===== src/rtl/wb_trace_buffer_pkg.sv =====
// uP_trace_pkg: shared types and helpers for the writeback trace buffer.
// Build option: TRACE_FILTER_EN enables the capture address filter.
package uP_trace_pkg;

  localparam int SAT_W = 64;

  typedef enum logic [1:0] {
    ST_IDLE     = 2'd0,
    ST_RUN      = 2'd1,
    ST_DRAIN    = 2'd2,
    ST_FINISHED = 2'd3
  } trace_st_e;

  function automatic int entry_w(
    input int tsw,
    input int aw,
    input int dw
  );
    return tsw + aw + dw;
  endfunction

  // Increment v, clamping at the all-ones value of a w-bit field.
  function automatic logic [SAT_W-1:0] sat_inc(
    input logic [SAT_W-1:0] v,
    input int               w
  );
    logic [SAT_W-1:0] lim;
    lim = (w >= SAT_W) ? '1
        : ((SAT_W'(1) << w) - SAT_W'(1));
    return (v >= lim) ? lim : v + SAT_W'(1);
  endfunction

endpackage


===== src/rtl/wb_trace_buffer_if.sv =====
// wb_trace_buffer_if: writeback capture inputs and drain port.
// The buffer itself attaches through the slave modport.
interface wb_trace_buffer_if #(
  parameter int AW    = 5,
  parameter int DW    = 32,
  parameter int TSW   = 16,
  parameter int DEPTH = 16,
  parameter int DCW   = 16
);
  localparam int LW = $clog2(DEPTH) + 1;

  logic           IN_VALID;
  logic [AW-1:0]  IN_ADDR;
  logic [DW-1:0]  IN_DATA;
  logic           IN_DONE;
  logic [AW-1:0]  FILT_MASK;
  logic [AW-1:0]  FILT_MATCH;
  logic           OUT_VALID;
  logic           OUT_READY;
  logic [TSW-1:0] OUT_TS;
  logic [AW-1:0]  OUT_ADDR;
  logic [DW-1:0]  OUT_DATA;
  logic [LW-1:0]  LEVEL;
  logic           OVERFLOW;
  logic [DCW-1:0] DROP_CNT;
  logic           TRACE_DONE;

  modport master (
    output IN_VALID, IN_ADDR, IN_DATA, IN_DONE,
    output FILT_MASK, FILT_MATCH, OUT_READY,
    input  OUT_VALID, OUT_TS, OUT_ADDR, OUT_DATA,
    input  LEVEL, OVERFLOW, DROP_CNT, TRACE_DONE
  );

  modport slave (
    input  IN_VALID, IN_ADDR, IN_DATA, IN_DONE,
    input  FILT_MASK, FILT_MATCH, OUT_READY,
    output OUT_VALID, OUT_TS, OUT_ADDR, OUT_DATA,
    output LEVEL, OVERFLOW, DROP_CNT, TRACE_DONE
  );

endinterface


===== src/rtl/wb_trace_buffer_fifo.sv =====
// trace_fifo: generic synchronous FIFO, power-of-2 depth.
// Head data reads as zero while empty so outputs are clean after reset.
module trace_fifo #(
  parameter  int WIDTH = 53,
  parameter  int DEPTH = 16,
  localparam int PW    = $clog2(DEPTH),
  localparam int LW    = PW + 1
) (
  input  logic             clk,
  input  logic             rst_n,
  input  logic             i_push,
  input  logic [WIDTH-1:0] i_din,
  input  logic             i_pop,
  output logic [WIDTH-1:0] o_dout,
  output logic             o_full,
  output logic             o_empty,
  output logic [LW-1:0]    o_level
);

  logic [WIDTH-1:0] r_mem [DEPTH];
  logic [PW-1:0]    r_wr;
  logic [PW-1:0]    r_rd;
  logic [LW-1:0]    r_level;
  logic             w_full;
  logic             w_empty;
  logic             w_push;
  logic             w_pop;

  assign w_empty = (r_level == '0);
  assign w_full  = (r_level == LW'(DEPTH));
  assign w_pop   = i_pop & ~w_empty;
  assign w_push  = i_push & (~w_full | w_pop);

  // Pointer and occupancy bookkeeping
  always_ff @(posedge clk or negedge rst_n) begin
    if (!rst_n) begin
      r_wr    <= '0;
      r_rd    <= '0;
      r_level <= '0;
    end else begin
      if (w_push) r_wr <= r_wr + PW'(1);
      if (w_pop)  r_rd <= r_rd + PW'(1);
      r_level <= r_level + LW'(w_push) - LW'(w_pop);
    end
  end

  // Storage array, no reset needed
  always_ff @(posedge clk) begin
    if (w_push) r_mem[r_wr] <= i_din;
  end

  assign o_dout  = w_empty ? '0 : r_mem[r_rd];
  assign o_full  = w_full;
  assign o_empty = w_empty;
  assign o_level = r_level;

endmodule


===== src/rtl/wb_trace_buffer.sv =====
// wb_trace_buffer: timestamps writeback events and queues them for drain.
// Define TRACE_FILTER_EN to enable the FILT_MASK/FILT_MATCH address filter.
module wb_trace_buffer
  import uP_trace_pkg::*;
#(
  parameter int AW    = 5,
  parameter int DW    = 32,
  parameter int TSW   = 16,
  parameter int DEPTH = 16,
  parameter int DCW   = 16
) (
  input logic CK,
  input logic RESET_N,
  wb_trace_buffer_if.slave bus
);

  localparam int LW = $clog2(DEPTH) + 1;
  localparam int EW = entry_w(TSW, AW, DW);

  logic [TSW-1:0] r_ts;
  logic [DCW-1:0] r_drop;
  logic           r_ovf;
  logic           r_trace_done;
  trace_st_e      r_st;

  logic           w_pass;
  logic           w_done_seen;
  logic           w_capture;
  logic           w_pop;
  logic           w_push;
  logic           w_drop;
  logic           w_full;
  logic           w_empty;
  logic [LW-1:0]  w_level;
  logic [LW-1:0]  w_level_nxt;
  logic [EW-1:0]  w_din;
  logic [EW-1:0]  w_dout;

`ifdef TRACE_FILTER_EN
  assign w_pass = ((bus.IN_ADDR & bus.FILT_MASK)
                == (bus.FILT_MATCH & bus.FILT_MASK));
`else
  logic w_filt_unused;
  assign w_filt_unused = ^{bus.FILT_MASK, bus.FILT_MATCH};
  assign w_pass = 1'b1;
`endif

  // done is sticky: once the FSM leaves IDLE/RUN it never returns
  assign w_done_seen = (r_st == ST_DRAIN)
                    || (r_st == ST_FINISHED);
  assign w_capture   = bus.IN_VALID & ~w_done_seen
                     & w_pass;
  assign w_pop       = ~w_empty & bus.OUT_READY;
  assign w_push      = w_capture & (~w_full | w_pop);
  assign w_drop      = w_capture & w_full & ~w_pop;
  assign w_din       = {r_ts, bus.IN_ADDR, bus.IN_DATA};
  assign w_level_nxt = w_level + LW'(w_push)
                     - LW'(w_pop);

  trace_fifo #(
    .WIDTH (EW),
    .DEPTH (DEPTH)
  ) u_fifo (
    .clk     (CK),
    .rst_n   (RESET_N),
    .i_push  (w_push),
    .i_din   (w_din),
    .i_pop   (w_pop),
    .o_dout  (w_dout),
    .o_full  (w_full),
    .o_empty (w_empty),
    .o_level (w_level)
  );

  // Free-running timestamp, wraps naturally
  always_ff @(posedge CK or negedge RESET_N) begin
    if (!RESET_N) r_ts <= '0;
    else          r_ts <= r_ts + TSW'(1);
  end

  // Drop counter (saturating) and sticky overflow flag
  always_ff @(posedge CK or negedge RESET_N) begin
    if (!RESET_N) begin
      r_drop <= '0;
      r_ovf  <= 1'b0;
    end else if (w_drop) begin
      r_drop <= DCW'(sat_inc(SAT_W'(r_drop), DCW));
      r_ovf  <= 1'b1;
    end
  end

  // Drain FSM; TRACE_DONE registered from next done/level state
  always_ff @(posedge CK or negedge RESET_N) begin
    if (!RESET_N) begin
      r_st         <= ST_IDLE;
      r_trace_done <= 1'b0;
    end else begin
      r_trace_done <= (w_done_seen | bus.IN_DONE)
                    & (w_level_nxt == '0);
      unique case (r_st)
        ST_IDLE: begin
          if (bus.IN_DONE)    r_st <= ST_DRAIN;
          else if (w_capture) r_st <= ST_RUN;
        end
        ST_RUN: begin
          if (bus.IN_DONE) r_st <= ST_DRAIN;
        end
        ST_DRAIN: begin
          if (w_level_nxt == '0) r_st <= ST_FINISHED;
        end
        ST_FINISHED: r_st <= ST_FINISHED;
        default:     r_st <= ST_IDLE;
      endcase
    end
  end

  assign {bus.OUT_TS, bus.OUT_ADDR, bus.OUT_DATA} = w_dout;
  assign bus.OUT_VALID  = ~w_empty;
  assign bus.LEVEL      = w_level;
  assign bus.OVERFLOW   = r_ovf;
  assign bus.DROP_CNT   = r_drop;
  assign bus.TRACE_DONE = r_trace_done;

endmodule


===== src/flat_wrapper.sv =====
// flat-port wrapper written by rule: the top's interface ports become plain ports
module wb_trace_buffer_flat import uP_trace_pkg::*;
#(
  parameter int AW    = 5,
  parameter int DW    = 32,
  parameter int TSW   = 16,
  parameter int DEPTH = 16,
  parameter int DCW   = 16
)
  (CK, RESET_N, bus_IN_VALID, bus_IN_ADDR, bus_IN_DATA, bus_IN_DONE, bus_FILT_MASK, bus_FILT_MATCH, bus_OUT_READY, bus_OUT_VALID, bus_OUT_TS, bus_OUT_ADDR, bus_OUT_DATA, bus_LEVEL, bus_OVERFLOW, bus_DROP_CNT, bus_TRACE_DONE);
  wb_trace_buffer_if #(.AW(AW), .DW(DW), .TSW(TSW), .DEPTH(DEPTH), .DCW(DCW)) bus_i ();
  input logic CK;
  input logic RESET_N;
  input wire logic [$bits(bus_i.IN_VALID)-1:0] bus_IN_VALID;
  input wire logic [$bits(bus_i.IN_ADDR)-1:0] bus_IN_ADDR;
  input wire logic [$bits(bus_i.IN_DATA)-1:0] bus_IN_DATA;
  input wire logic [$bits(bus_i.IN_DONE)-1:0] bus_IN_DONE;
  input wire logic [$bits(bus_i.FILT_MASK)-1:0] bus_FILT_MASK;
  input wire logic [$bits(bus_i.FILT_MATCH)-1:0] bus_FILT_MATCH;
  input wire logic [$bits(bus_i.OUT_READY)-1:0] bus_OUT_READY;
  output wire logic [$bits(bus_i.OUT_VALID)-1:0] bus_OUT_VALID;
  output wire logic [$bits(bus_i.OUT_TS)-1:0] bus_OUT_TS;
  output wire logic [$bits(bus_i.OUT_ADDR)-1:0] bus_OUT_ADDR;
  output wire logic [$bits(bus_i.OUT_DATA)-1:0] bus_OUT_DATA;
  output wire logic [$bits(bus_i.LEVEL)-1:0] bus_LEVEL;
  output wire logic [$bits(bus_i.OVERFLOW)-1:0] bus_OVERFLOW;
  output wire logic [$bits(bus_i.DROP_CNT)-1:0] bus_DROP_CNT;
  output wire logic [$bits(bus_i.TRACE_DONE)-1:0] bus_TRACE_DONE;
  assign bus_i.IN_VALID = bus_IN_VALID;
  assign bus_i.IN_ADDR = bus_IN_ADDR;
  assign bus_i.IN_DATA = bus_IN_DATA;
  assign bus_i.IN_DONE = bus_IN_DONE;
  assign bus_i.FILT_MASK = bus_FILT_MASK;
  assign bus_i.FILT_MATCH = bus_FILT_MATCH;
  assign bus_i.OUT_READY = bus_OUT_READY;
  assign bus_OUT_VALID = bus_i.OUT_VALID;
  assign bus_OUT_TS = bus_i.OUT_TS;
  assign bus_OUT_ADDR = bus_i.OUT_ADDR;
  assign bus_OUT_DATA = bus_i.OUT_DATA;
  assign bus_LEVEL = bus_i.LEVEL;
  assign bus_OVERFLOW = bus_i.OVERFLOW;
  assign bus_DROP_CNT = bus_i.DROP_CNT;
  assign bus_TRACE_DONE = bus_i.TRACE_DONE;
  wb_trace_buffer #(.AW(AW), .DW(DW), .TSW(TSW), .DEPTH(DEPTH), .DCW(DCW)) u_core (.CK(CK), .RESET_N(RESET_N), .bus(bus_i));
endmodule

===== config.mk =====
export PLATFORM = ihp-sg13g2
export DESIGN_NAME = wb_trace_buffer_flat
export DESIGN_NICKNAME = d
export VERILOG_FILES = /design/src/rtl/wb_trace_buffer_pkg.sv /design/src/rtl/wb_trace_buffer_if.sv /design/src/rtl/wb_trace_buffer_fifo.sv /design/src/rtl/wb_trace_buffer.sv /design/src/flat_wrapper.sv
export SDC_FILE = /design/constraint.sdc
export NUM_CORES = 1
export LEC_CHECK = 0
export ABC_AREA = 0
export BUFFER_PORTS_ARGS = -buffer_cell sg13g2_buf_4
export CORE_ASPECT_RATIO = 0.5
export CORE_MARGIN = 20
export CORE_UTILIZATION = 50
export CTS_BUF_LIST = sg13g2_buf_8
export DETAILED_ROUTE_END_ITERATION = 8
export HOLD_SLACK_MARGIN = 0.03
export MAX_ROUTING_LAYER = Metal4
export PLACE_DENSITY = 0.69
export SLEW_MARGIN = 20
export SYNTH_ARGS = -nofsm -noshare
export SYNTH_HDL_FRONTEND = slang
export SYNTH_SLANG_ARGS = --single-unit

===== constraint.sdc =====
create_clock -name CK -period 2.8 [get_ports CK]
set_input_delay 0.14 -clock CK [delete_from_list [all_inputs] [get_ports CK]]
set_output_delay 0.14 -clock CK [all_outputs]
set_load 0.1 [all_outputs]

===== ihp-sg13g2_excerpts/config.mk =====
# From ihp-sg13g2/config.mk (excerpt)
# The design's config.mk overrides what is set with ?=.
export DONT_USE_CELLS += \
sg13g2_lgcp_1 \
sg13g2_sighold \
sg13g2_slgcp_1 \
sg13g2_dfrbp_2
export IO_PLACER_V ?= Metal2
export IO_PLACER_H ?= Metal3
export CORE_MARGIN ?= 17.5
export PLACE_DENSITY ?= 0.65
export MIN_ROUTING_LAYER    ?= Metal2
export MAX_ROUTING_LAYER    ?= Metal5

===== ihp-sg13g2_excerpts/tech.lef =====
# From ihp-sg13g2/lef/sg13g2_tech.lef (excerpt)
LAYER Metal2
  TYPE ROUTING ;
  DIRECTION VERTICAL ;
  PITCH 0.48 ;
  WIDTH 0.20 ;
END Metal2
LAYER Metal3
  TYPE ROUTING ;
  DIRECTION HORIZONTAL ;
  PITCH 0.42 ;
  WIDTH 0.20 ;
END Metal3
LAYER Metal4
  TYPE ROUTING ;
  DIRECTION VERTICAL ;
  PITCH 0.48 ;
  WIDTH 0.20 ;
END Metal4
LAYER Metal5
  TYPE ROUTING ;
  DIRECTION HORIZONTAL ;
  PITCH 0.42 ;
  WIDTH 0.20 ;
END Metal5
# From ihp-sg13g2/lef/sg13g2_stdcell.lef (excerpt)
SITE CoreSite
  CLASS CORE ;
  SIZE 0.48 BY 3.78 ;
END CoreSite

===== ihp-sg13g2_excerpts/setRC.tcl =====
# From ihp-sg13g2/setRC.tcl (excerpt)
# Resistance in kohm and capacitance in pF, per um of wire. Final timing uses extracted values instead.
set_layer_rc -layer Metal2 -resistance 2.53519E-03 -capacitance 1.69121E-04
set_layer_rc -layer Metal3 -resistance 1.54329E-03 -capacitance 1.82832E-04
set_layer_rc -layer Metal4 -resistance 6.31424E-04 -capacitance 1.66454E-04
set_layer_rc -layer Metal5 -resistance 6.84051E-04 -capacitance 8.57431E-05
set_wire_rc -signal -resistance 2.07259E-03 -capacitance 1.73072E-04
set_wire_rc -clock -resistance 2.48603E-03 -capacitance 1.44812E-04

===== ihp-sg13g2_excerpts/cells.lib =====
/* An excerpt, not the whole library; the values are those that the flow read. Cells: for some kinds
   of gate, the type with the most total area after synthesis. Some cells of the worst setup path
   after layout are included. Some of that path's arcs have their delay table, in full. Further
   tables are examples, with their first few index points only. Everything else is left out. */
/* ihp-sg13g2/lib/sg13g2_stdcell_typ_1p20V_25C.lib */
library (sg13g2_stdcell_typ_1p20V_25C) {
  delay_model : table_lookup;
  capacitive_load_unit (1,pf);
  leakage_power_unit : "1pW";
  time_unit : "1ns";
  voltage_unit : "1V";
  input_threshold_pct_fall : 50;
  input_threshold_pct_rise : 50;
  nom_temperature : 25;
  nom_voltage : 1.2;
  output_threshold_pct_fall : 50;
  output_threshold_pct_rise : 50;
  slew_lower_threshold_pct_fall : 20;
  slew_lower_threshold_pct_rise : 20;
  slew_upper_threshold_pct_fall : 80;
  slew_upper_threshold_pct_rise : 80;
  operating_conditions (sg13g2_stdcell_typ_1p20V_25C) {
    process : 1;
    temperature : 25;
    voltage : 1.2;
  }
  lu_table_template (TIMING_DELAY_7x7ds1) {
    variable_1 : input_net_transition;
    variable_2 : total_output_net_capacitance;
  }
  power_lut_template (passive_POWER_7x1ds1) {
    variable_1 : input_transition_time;
  }
  cell (sg13g2_a22oi_1) {
    area : 10.8486;
    cell_leakage_power : 138.865;
    pin (Y) {
      direction : "output";
      function : "!((A1*A2)+(B1*B2))";
      max_capacitance : 0.3;
    }
    pin (A1) {
      direction : "input";
      capacitance : 0.00310361;
    }
    pin (A2) {
      direction : "input";
      capacitance : 0.00309569;
    }
    pin (B1) {
      direction : "input";
      capacitance : 0.00303787;
    }
    pin (B2) {
      direction : "input";
      capacitance : 0.00301539;
    }
  }
  cell (sg13g2_buf_16) {
    area : 45.36;
    cell_leakage_power : 1385.39;
    pin (X) {
      direction : "output";
      function : "A";
      max_capacitance : 4.8;
    }
    pin (A) {
      direction : "input";
      capacitance : 0.0170499;
    }
  }
  cell (sg13g2_buf_2) {
    area : 9.072;
    pin (X) {
      direction : "output";
      function : "A";
      max_capacitance : 0.6;
      timing () {
        related_pin : "A";
        timing_sense : positive_unate;
        timing_type : combinational;
        cell_rise (TIMING_DELAY_7x7ds1) {
          index_1 ("0.0186, 0.0966, 0.174, 0.3294, 0.6408, 1.263, 2.5074");
          index_2 ("0.001, 0.0468, 0.078, 0.1296, 0.216, 0.36, 0.6");
          values ( \
            "0.0560683, 0.126202, 0.169967, 0.241918, 0.362315, 0.562233, 0.895548", \
            "0.0935084, 0.164723, 0.20844, 0.280341, 0.400506, 0.601202, 0.934418", \
            "0.117733, 0.190429, 0.234213, 0.306203, 0.42641, 0.626761, 0.960431", \
            "0.152792, 0.229717, 0.272788, 0.344359, 0.46425, 0.664215, 0.997503", \
            "0.200937, 0.287749, 0.330368, 0.401223, 0.520785, 0.719891, 1.05289", \
            "0.26609, 0.368462, 0.411913, 0.48229, 0.601108, 0.800279, 1.13212", \
            "0.354724, 0.48041, 0.528316, 0.600564, 0.719995, 0.917843, 1.24889" \
          );
        }
      }
    }
    pin (A) {
      direction : "input";
      capacitance : 0.00261926;
    }
  }
  cell (sg13g2_dfrbpq_1) {
    area : 48.9888;
    cell_leakage_power : 510.516;
    pin (Q) {
      direction : "output";
      function : "IQ";
      max_capacitance : 0.3;
    }
    pin (CLK) {
      direction : "input";
      capacitance : 0.00276968;
      internal_power () {
        rise_power (passive_POWER_7x1ds1) {
          index_1 ("0.0186, 0.0966, 0.174");
          values ( \
            "0.0110468, 0.0106605, 0.0106869" \
          );
        }
      }
    }
    pin (D) {
      direction : "input";
      capacitance : 0.00141962;
    }
    pin (RESET_B) {
      direction : "input";
      capacitance : 0.00508666;
    }
    ff (IQ,IQN) {
      clear : "RESET_B'";
      clocked_on : "CLK";
      next_state : "D";
    }
  }
  cell (sg13g2_mux2_1) {
    area : 18.144;
    cell_leakage_power : 246.339;
    pin (X) {
      direction : "output";
      function : "(!S*A0)+(S*A1)";
      max_capacitance : 0.3;
    }
    pin (A0) {
      direction : "input";
      capacitance : 0.00278055;
    }
    pin (A1) {
      direction : "input";
      capacitance : 0.00288461;
    }
    pin (S) {
      direction : "input";
      capacitance : 0.00505031;
    }
  }
  cell (sg13g2_nand2_2) {
    area : 10.8864;
    pin (Y) {
      direction : "output";
      function : "!(A*B)";
      max_capacitance : 0.6;
      timing () {
        related_pin : "B";
        timing_sense : negative_unate;
        timing_type : combinational;
        cell_fall (TIMING_DELAY_7x7ds1) {
          index_1 ("0.0186, 0.0966, 0.174, 0.3294, 0.6408, 1.263, 2.5074");
          index_2 ("0.001, 0.0468, 0.078, 0.1296, 0.216, 0.36, 0.6");
          values ( \
            "0.0335398, 0.133185, 0.199677, 0.309473, 0.493418, 0.799786, 1.31017", \
            "0.0573555, 0.170153, 0.237361, 0.347459, 0.53152, 0.838136, 1.34871", \
            "0.0707263, 0.201703, 0.271956, 0.383336, 0.567648, 0.874229, 1.38559", \
            "0.0874377, 0.253501, 0.332187, 0.450887, 0.638709, 0.946017, 1.45676", \
            "0.109149, 0.33448, 0.431088, 0.567201, 0.771483, 1.08904, 1.60204", \
            "0.141235, 0.454795, 0.580609, 0.752435, 0.993675, 1.34648, 1.8855", \
            "0.190172, 0.620193, 0.797667, 1.02807, 1.33693, 1.76615, 2.37824" \
          );
        }
      }
    }
    pin (A) {
      direction : "input";
      capacitance : 0.00559162;
    }
    pin (B) {
      direction : "input";
      capacitance : 0.00571313;
    }
  }
  cell (sg13g2_o21ai_1) {
    area : 9.072;
    cell_leakage_power : 126.64;
    pin (Y) {
      direction : "output";
      function : "!((A1+A2)*B1)";
      max_capacitance : 0.3;
      timing () {
        related_pin : "A1";
        timing_sense : negative_unate;
        timing_type : combinational;
        cell_fall (TIMING_DELAY_7x7ds1) {
          index_1 ("0.0186, 0.0966, 0.174, 0.3294, 0.6408, 1.263, 2.5074");
          index_2 ("0.001, 0.0234, 0.039, 0.0648, 0.108, 0.18, 0.3");
          values ( \
            "0.0463427, 0.141384, 0.206096, 0.312835, 0.491527, 0.788969, 1.28459", \
            "0.0732122, 0.176555, 0.241735, 0.348663, 0.527427, 0.824863, 1.32033", \
            "0.089886, 0.206298, 0.274053, 0.382101, 0.560917, 0.858647, 1.35448", \
            "0.11147, 0.254549, 0.329951, 0.444608, 0.626838, 0.925009, 1.42063", \
            "0.137592, 0.328458, 0.419869, 0.550991, 0.749079, 1.05726, 1.55546", \
            "0.166737, 0.433131, 0.552685, 0.716619, 0.949946, 1.29328, 1.81636", \
            "0.199399, 0.565233, 0.732938, 0.954609, 1.25187, 1.66783, 2.264" \
          );
        }
      }
    }
    pin (A1) {
      direction : "input";
      capacitance : 0.00337155;
    }
    pin (A2) {
      direction : "input";
      capacitance : 0.0033406;
    }
    pin (B1) {
      direction : "input";
      capacitance : 0.00320963;
    }
  }
}

# [Use of the excerpt's cells after synthesis]
[synth_cells_by_type] cell_type="dfrbpq_1" count=896 total_area_um2=43894.0
[synth_cells_by_type] cell_type="mux2_1" count=858 total_area_um2=15567.6
[synth_cells_by_type] cell_type="buf_16" count=55 total_area_um2=2494.8
[synth_cells_by_type] cell_type="a22oi_1" count=57 total_area_um2=618.4
[synth_cells_by_type] cell_type="o21ai_1" count=56 total_area_um2=508.0
[synth_cells_by_type] cell_type="buf_2" count=49 total_area_um2=444.5
[synth_cells_by_type] cell_type="nand2_2" count=2 total_area_um2=21.8
[synth_cells_by_type] cell_type="types not in the excerpt (32)" count=708 total_area_um2=13470.1
[synth_cells_by_type] cell_type="total" count=2681 total_area_um2=77019.1

# [Worst setup path after layout, arc by arc]
# With extracted wires. A load is pins plus wire; the timer also models wire resistance, so a delay can differ from the table's value at that load.
[layout_launch] path_kind="reg2out" launch_clock_arrival_ns=0.3924
[layout_path_arcs] cell_type="dfrbpq_1" arc="CLK->Q" edges="rise->fall" wire_delay_in_ns=0.0000 in_slew_ns=0.0329 output_load_pF=0.0238 arc_delay_ns=0.2168
[layout_path_arcs] cell_type="buf_1" arc="A->X" edges="fall->fall" wire_delay_in_ns=0.0002 in_slew_ns=0.0788 output_load_pF=0.0222 arc_delay_ns=0.1312
[layout_path_arcs] cell_type="nor4_2" arc="C->Y" edges="fall->rise" wire_delay_in_ns=0.0002 in_slew_ns=0.0774 output_load_pF=0.0376 arc_delay_ns=0.3304
[layout_path_arcs] cell_type="nand2_2" arc="B->Y" edges="rise->fall" wire_delay_in_ns=0.0007 in_slew_ns=0.3620 output_load_pF=0.0311 arc_delay_ns=0.2022
[layout_path_arcs] cell_type="nand2b_1" arc="B->Y" edges="fall->rise" wire_delay_in_ns=0.0004 in_slew_ns=0.1500 output_load_pF=0.0764 arc_delay_ns=0.3093
[layout_path_arcs] cell_type="buf_2" arc="A->X" edges="rise->rise" wire_delay_in_ns=0.0016 in_slew_ns=0.3217 output_load_pF=0.0663 arc_delay_ns=0.2534
[layout_path_arcs] cell_type="buf_1" arc="A->X" edges="rise->rise" wire_delay_in_ns=0.0020 in_slew_ns=0.1427 output_load_pF=0.0481 arc_delay_ns=0.2306
[layout_path_arcs] cell_type="o21ai_1" arc="A1->Y" edges="rise->fall" wire_delay_in_ns=0.0008 in_slew_ns=0.2009 output_load_pF=0.0124 arc_delay_ns=0.1553
[layout_path_arcs] cell_type="buf_4" arc="A->X" edges="fall->fall" wire_delay_in_ns=0.0003 in_slew_ns=0.1079 output_load_pF=0.1030 arc_delay_ns=0.1733
[layout_capture] t_arrival_ns=2.4027 t_required_ns=2.6600 slack_ns=0.2573

==> impl_results.md <==
- Total Wirelength: approximately 130 mm
- Top FF cell, synth: dfrbpq_1
- Area delta synth->final: 12.0%
- Initial Util: 0.510
- Crit path arrival time: 2.40 ns
- P_leak: 4600 nW
- Clock latency at the later pin of the worst-skew pair: 0.40 ns
- Library cells used by synthesis: 39
- Vias/cell: 6.01
- Largest area contributor in the netlist: dfrbpq_1
- Drt initial violations: 725
- Setup Skew: 0.0105 ns
- Placer Congestion: 0.564
- H-tree depth: 4
- Metal4 wire len: 1.43 mm
- Worst Setup End Kind: output pin
- Antenna Cells: 0
- Slew @ Worst Pin: 0.641 ns
- Post-Synthesis Cell Area: 77000 um2
- DP Area: 82600 um2
- Design Area, Final: 86300 um2
- First-pass GRT wire length: 200 mm
- Most frequent cells in the layout: dfrbpq_1, mux2_1, tiehi, buf_1, mux4_1
- Resize count post-CTS: 0
- Initial antenna violation count: 0
- Sequential-to-total area share from yosys stat: 0.570
- Clock buffer count from CTS: 129
- IR drop worst, VDD: between 0.005 and 0.006 V
- Status: finished, violations left
- Setup TNS: 0 ns
- DR pass1 iterations: 5
- Count of input and output buffers: 118
- Wire length on Metal2: 69.1 mm
- Final worst slack: 0.257 ns
- Worst hold path type: input pin to flip-flop
- IO Pins: 129
- Clock root buffer: buf_8
- Gr usage total: 0.123
- DP HPWL: 96.2 mm
- Cells after synthesis: 2681
- Violated checks: fanout limit
- Pins over their fanout limit: 1
- Final hold vios: 0
- Final slew viol count: 0
- Layout fillers: around 7300
- Yosys warns: 1
- Worst rel slew slack: 0.744
- Share of layout cells above drive strength 1: 0.0878
- Unrepaired setup endpoints after global routing: no
- Max Cap Viol: 0
- Clock Path Buffers: 3
- Drt drc: 0
- Clk sinks: 896
- Cts-stage hold buffer count: 37
- Vias: roughly 23000
- Max Clock Freq: 393 MHz
- Period utilization: 0.908
- Max Used Layer: Metal4
- Largest net degree at the start of global routing: 17
- Total gr overflow: 0
- CTS tree: done
- Clock transition at path regs: ~0.030 ns
- Mean Syn Cell Area: 28.7 um2
- Vias in the first global route: ~26000
- Core Rows: 72
- Die ar.: 189000 um2
- Tmin final: 2.54 ns
- Core ar.: 151000 um2
- Endpoints failing setup: 0
- Nets: 3947
- WS Path Type: flip-flop to output pin
- DP Worst Slack: approximately 0.64 ns
- Critical Path Source Type: flip-flop
- WL Metal3: between 60 and 70 mm
- Peak fanout along the critical path: 8
- Well Taps: 0
- Synthesized flop and latch total: about 900
- Commonest non-fill, non-tap cell in the layout: dfrbpq_1
- Pwr Density: 358 nW/um2
- CP Data Required Time: 2.66 ns
- DRT antenna net count: 0
- Drt wl/cell: 33.8 um
- Post-CTS Setup Inserts: 0
- Die width: 595 um
- Synth area leaders: dfrbpq_1, mux2_1, mux4_1
- Die Y: 318 um
- Synth top area share: 0.570
per-layer routing:
| metal | track usage | vias to the layer above |
|---|---|---|
| Metal1 | - | 12348 |
| Metal2 | 0.204 | 10838 |
| Metal3 | 0.155 | 194 |
| Metal4 | 0.00106 | 0 |
| Metal5 | - | - |
power by group:
part | switching, W | internal (W)
clock network | 0.00308 | 0.00338
registers | 0.000116 | 0.0175
logic | 0.00297 | 0.00384
total | 0.00617 | 0.0247
Yosys cell counts (11+ instances only):
cell / n
buf_8: 47
nor2_1: 14
mux2_1: 858
dfrbpq_1: 896
mux4_1: 212
buf_1: 140
buf_4: 28
a22oi_1: 57
nand3_1: 12
nor2b_1: 55
xnor2_1: 21
o21ai_1: 56
nand2_1: 20
buf_2: 49
buf_16: 55
inv_1: 11
a21oi_1: 65
per-stage QoR:
step / total power (W) / utilization / std cells / hold WS [ns]
2_1_floorplan: 0.0233 / - / 3528 / 0.237
4_1_cts: 0.0310 / 0.571 / 3893 / 0.0419
3_5_place_dp: 0.0246 / 0.547 / 3727 / 0.300
5_1_grt: 0.0318 / 0.571 / 3893 / 0.0410
6_report: 0.0309 / 0.571 / 3893 / 0.111
3_3_place_gp: 0.0246 / 0.547 / 3727 / 0.293
critical path, cell delays in order (launching register included):
cell and delay (ns):
dfrbpq_1 0.22, buf_1 0.13, nor4_2 0.33, nand2_2 0.20
nand2b_1 0.31, buf_2 0.25, buf_1 0.23, o21ai_1 0.16
buf_4 0.17
final cells by class:
class	count	area, um2	area share
clock buffers	129	3040	0.0353
inverters	11	59.9	0.000694
multi-input cells	1454	27600	0.320
flip-flops and latches	896	43900	0.509
tie cells	848	6150	0.0713
repair buffers	555	5530	0.0641
flip-flops by register name, indices dropped and copies added (netlist names):
register,count
u_core.u_fifo.r_mem,848
u_core.bus.DROP_CNT,16
u_core.r_ts,16
u_core.u_fifo.o_level,5
u_core.u_fifo.r_rd,4
u_core.u_fifo.r_wr,4
u_core.bus.OVERFLOW,1
u_core.bus.TRACE_DONE,1
u_core.r_st,1
path summary, 6_finish.rpt:
check / start / endpoint / slack (ns) / cells after the start
max reg2reg: u_core.u_fifo.o_level[1] / u_core.u_fifo.r_mem[10][13] / 0.68 / 7
max in group asynchronous: RESET_N / u_core.u_fifo.r_wr[3] / 1.90 / 4
max: u_core.u_fifo.o_level[1] / bus_OUT_DATA[11] / 0.26 / 8
min in group asynchronous: RESET_N / u_core.r_ts[12] / 0.34 / 2
min: bus_IN_DATA[1] / u_core.u_fifo.r_mem[10][1] / 0.11 / 3
min reg2reg: u_core.u_fifo.r_rd[1] / u_core.u_fifo.r_rd[1] / 0.31 / 1
cell families (layout without fill, tap and decap cells):
| kind of cell | count (synthesis) | after routing | share of synthesized area |
|---|---|---|---|
| compound gates | 179 | 179 | 0.0224 |
| other cells | 1 | 848 | 0.0000942 |
| mux | 1070 | 1070 | 0.307 |
| xor+xnor | 28 | 28 | 0.00528 |
| flops | 896 | 896 | 0.570 |
| simple gates | 177 | 177 | 0.0235 |
| buf+inv | 330 | 695 | 0.0718 |
(Power assumes the default switching activity.)
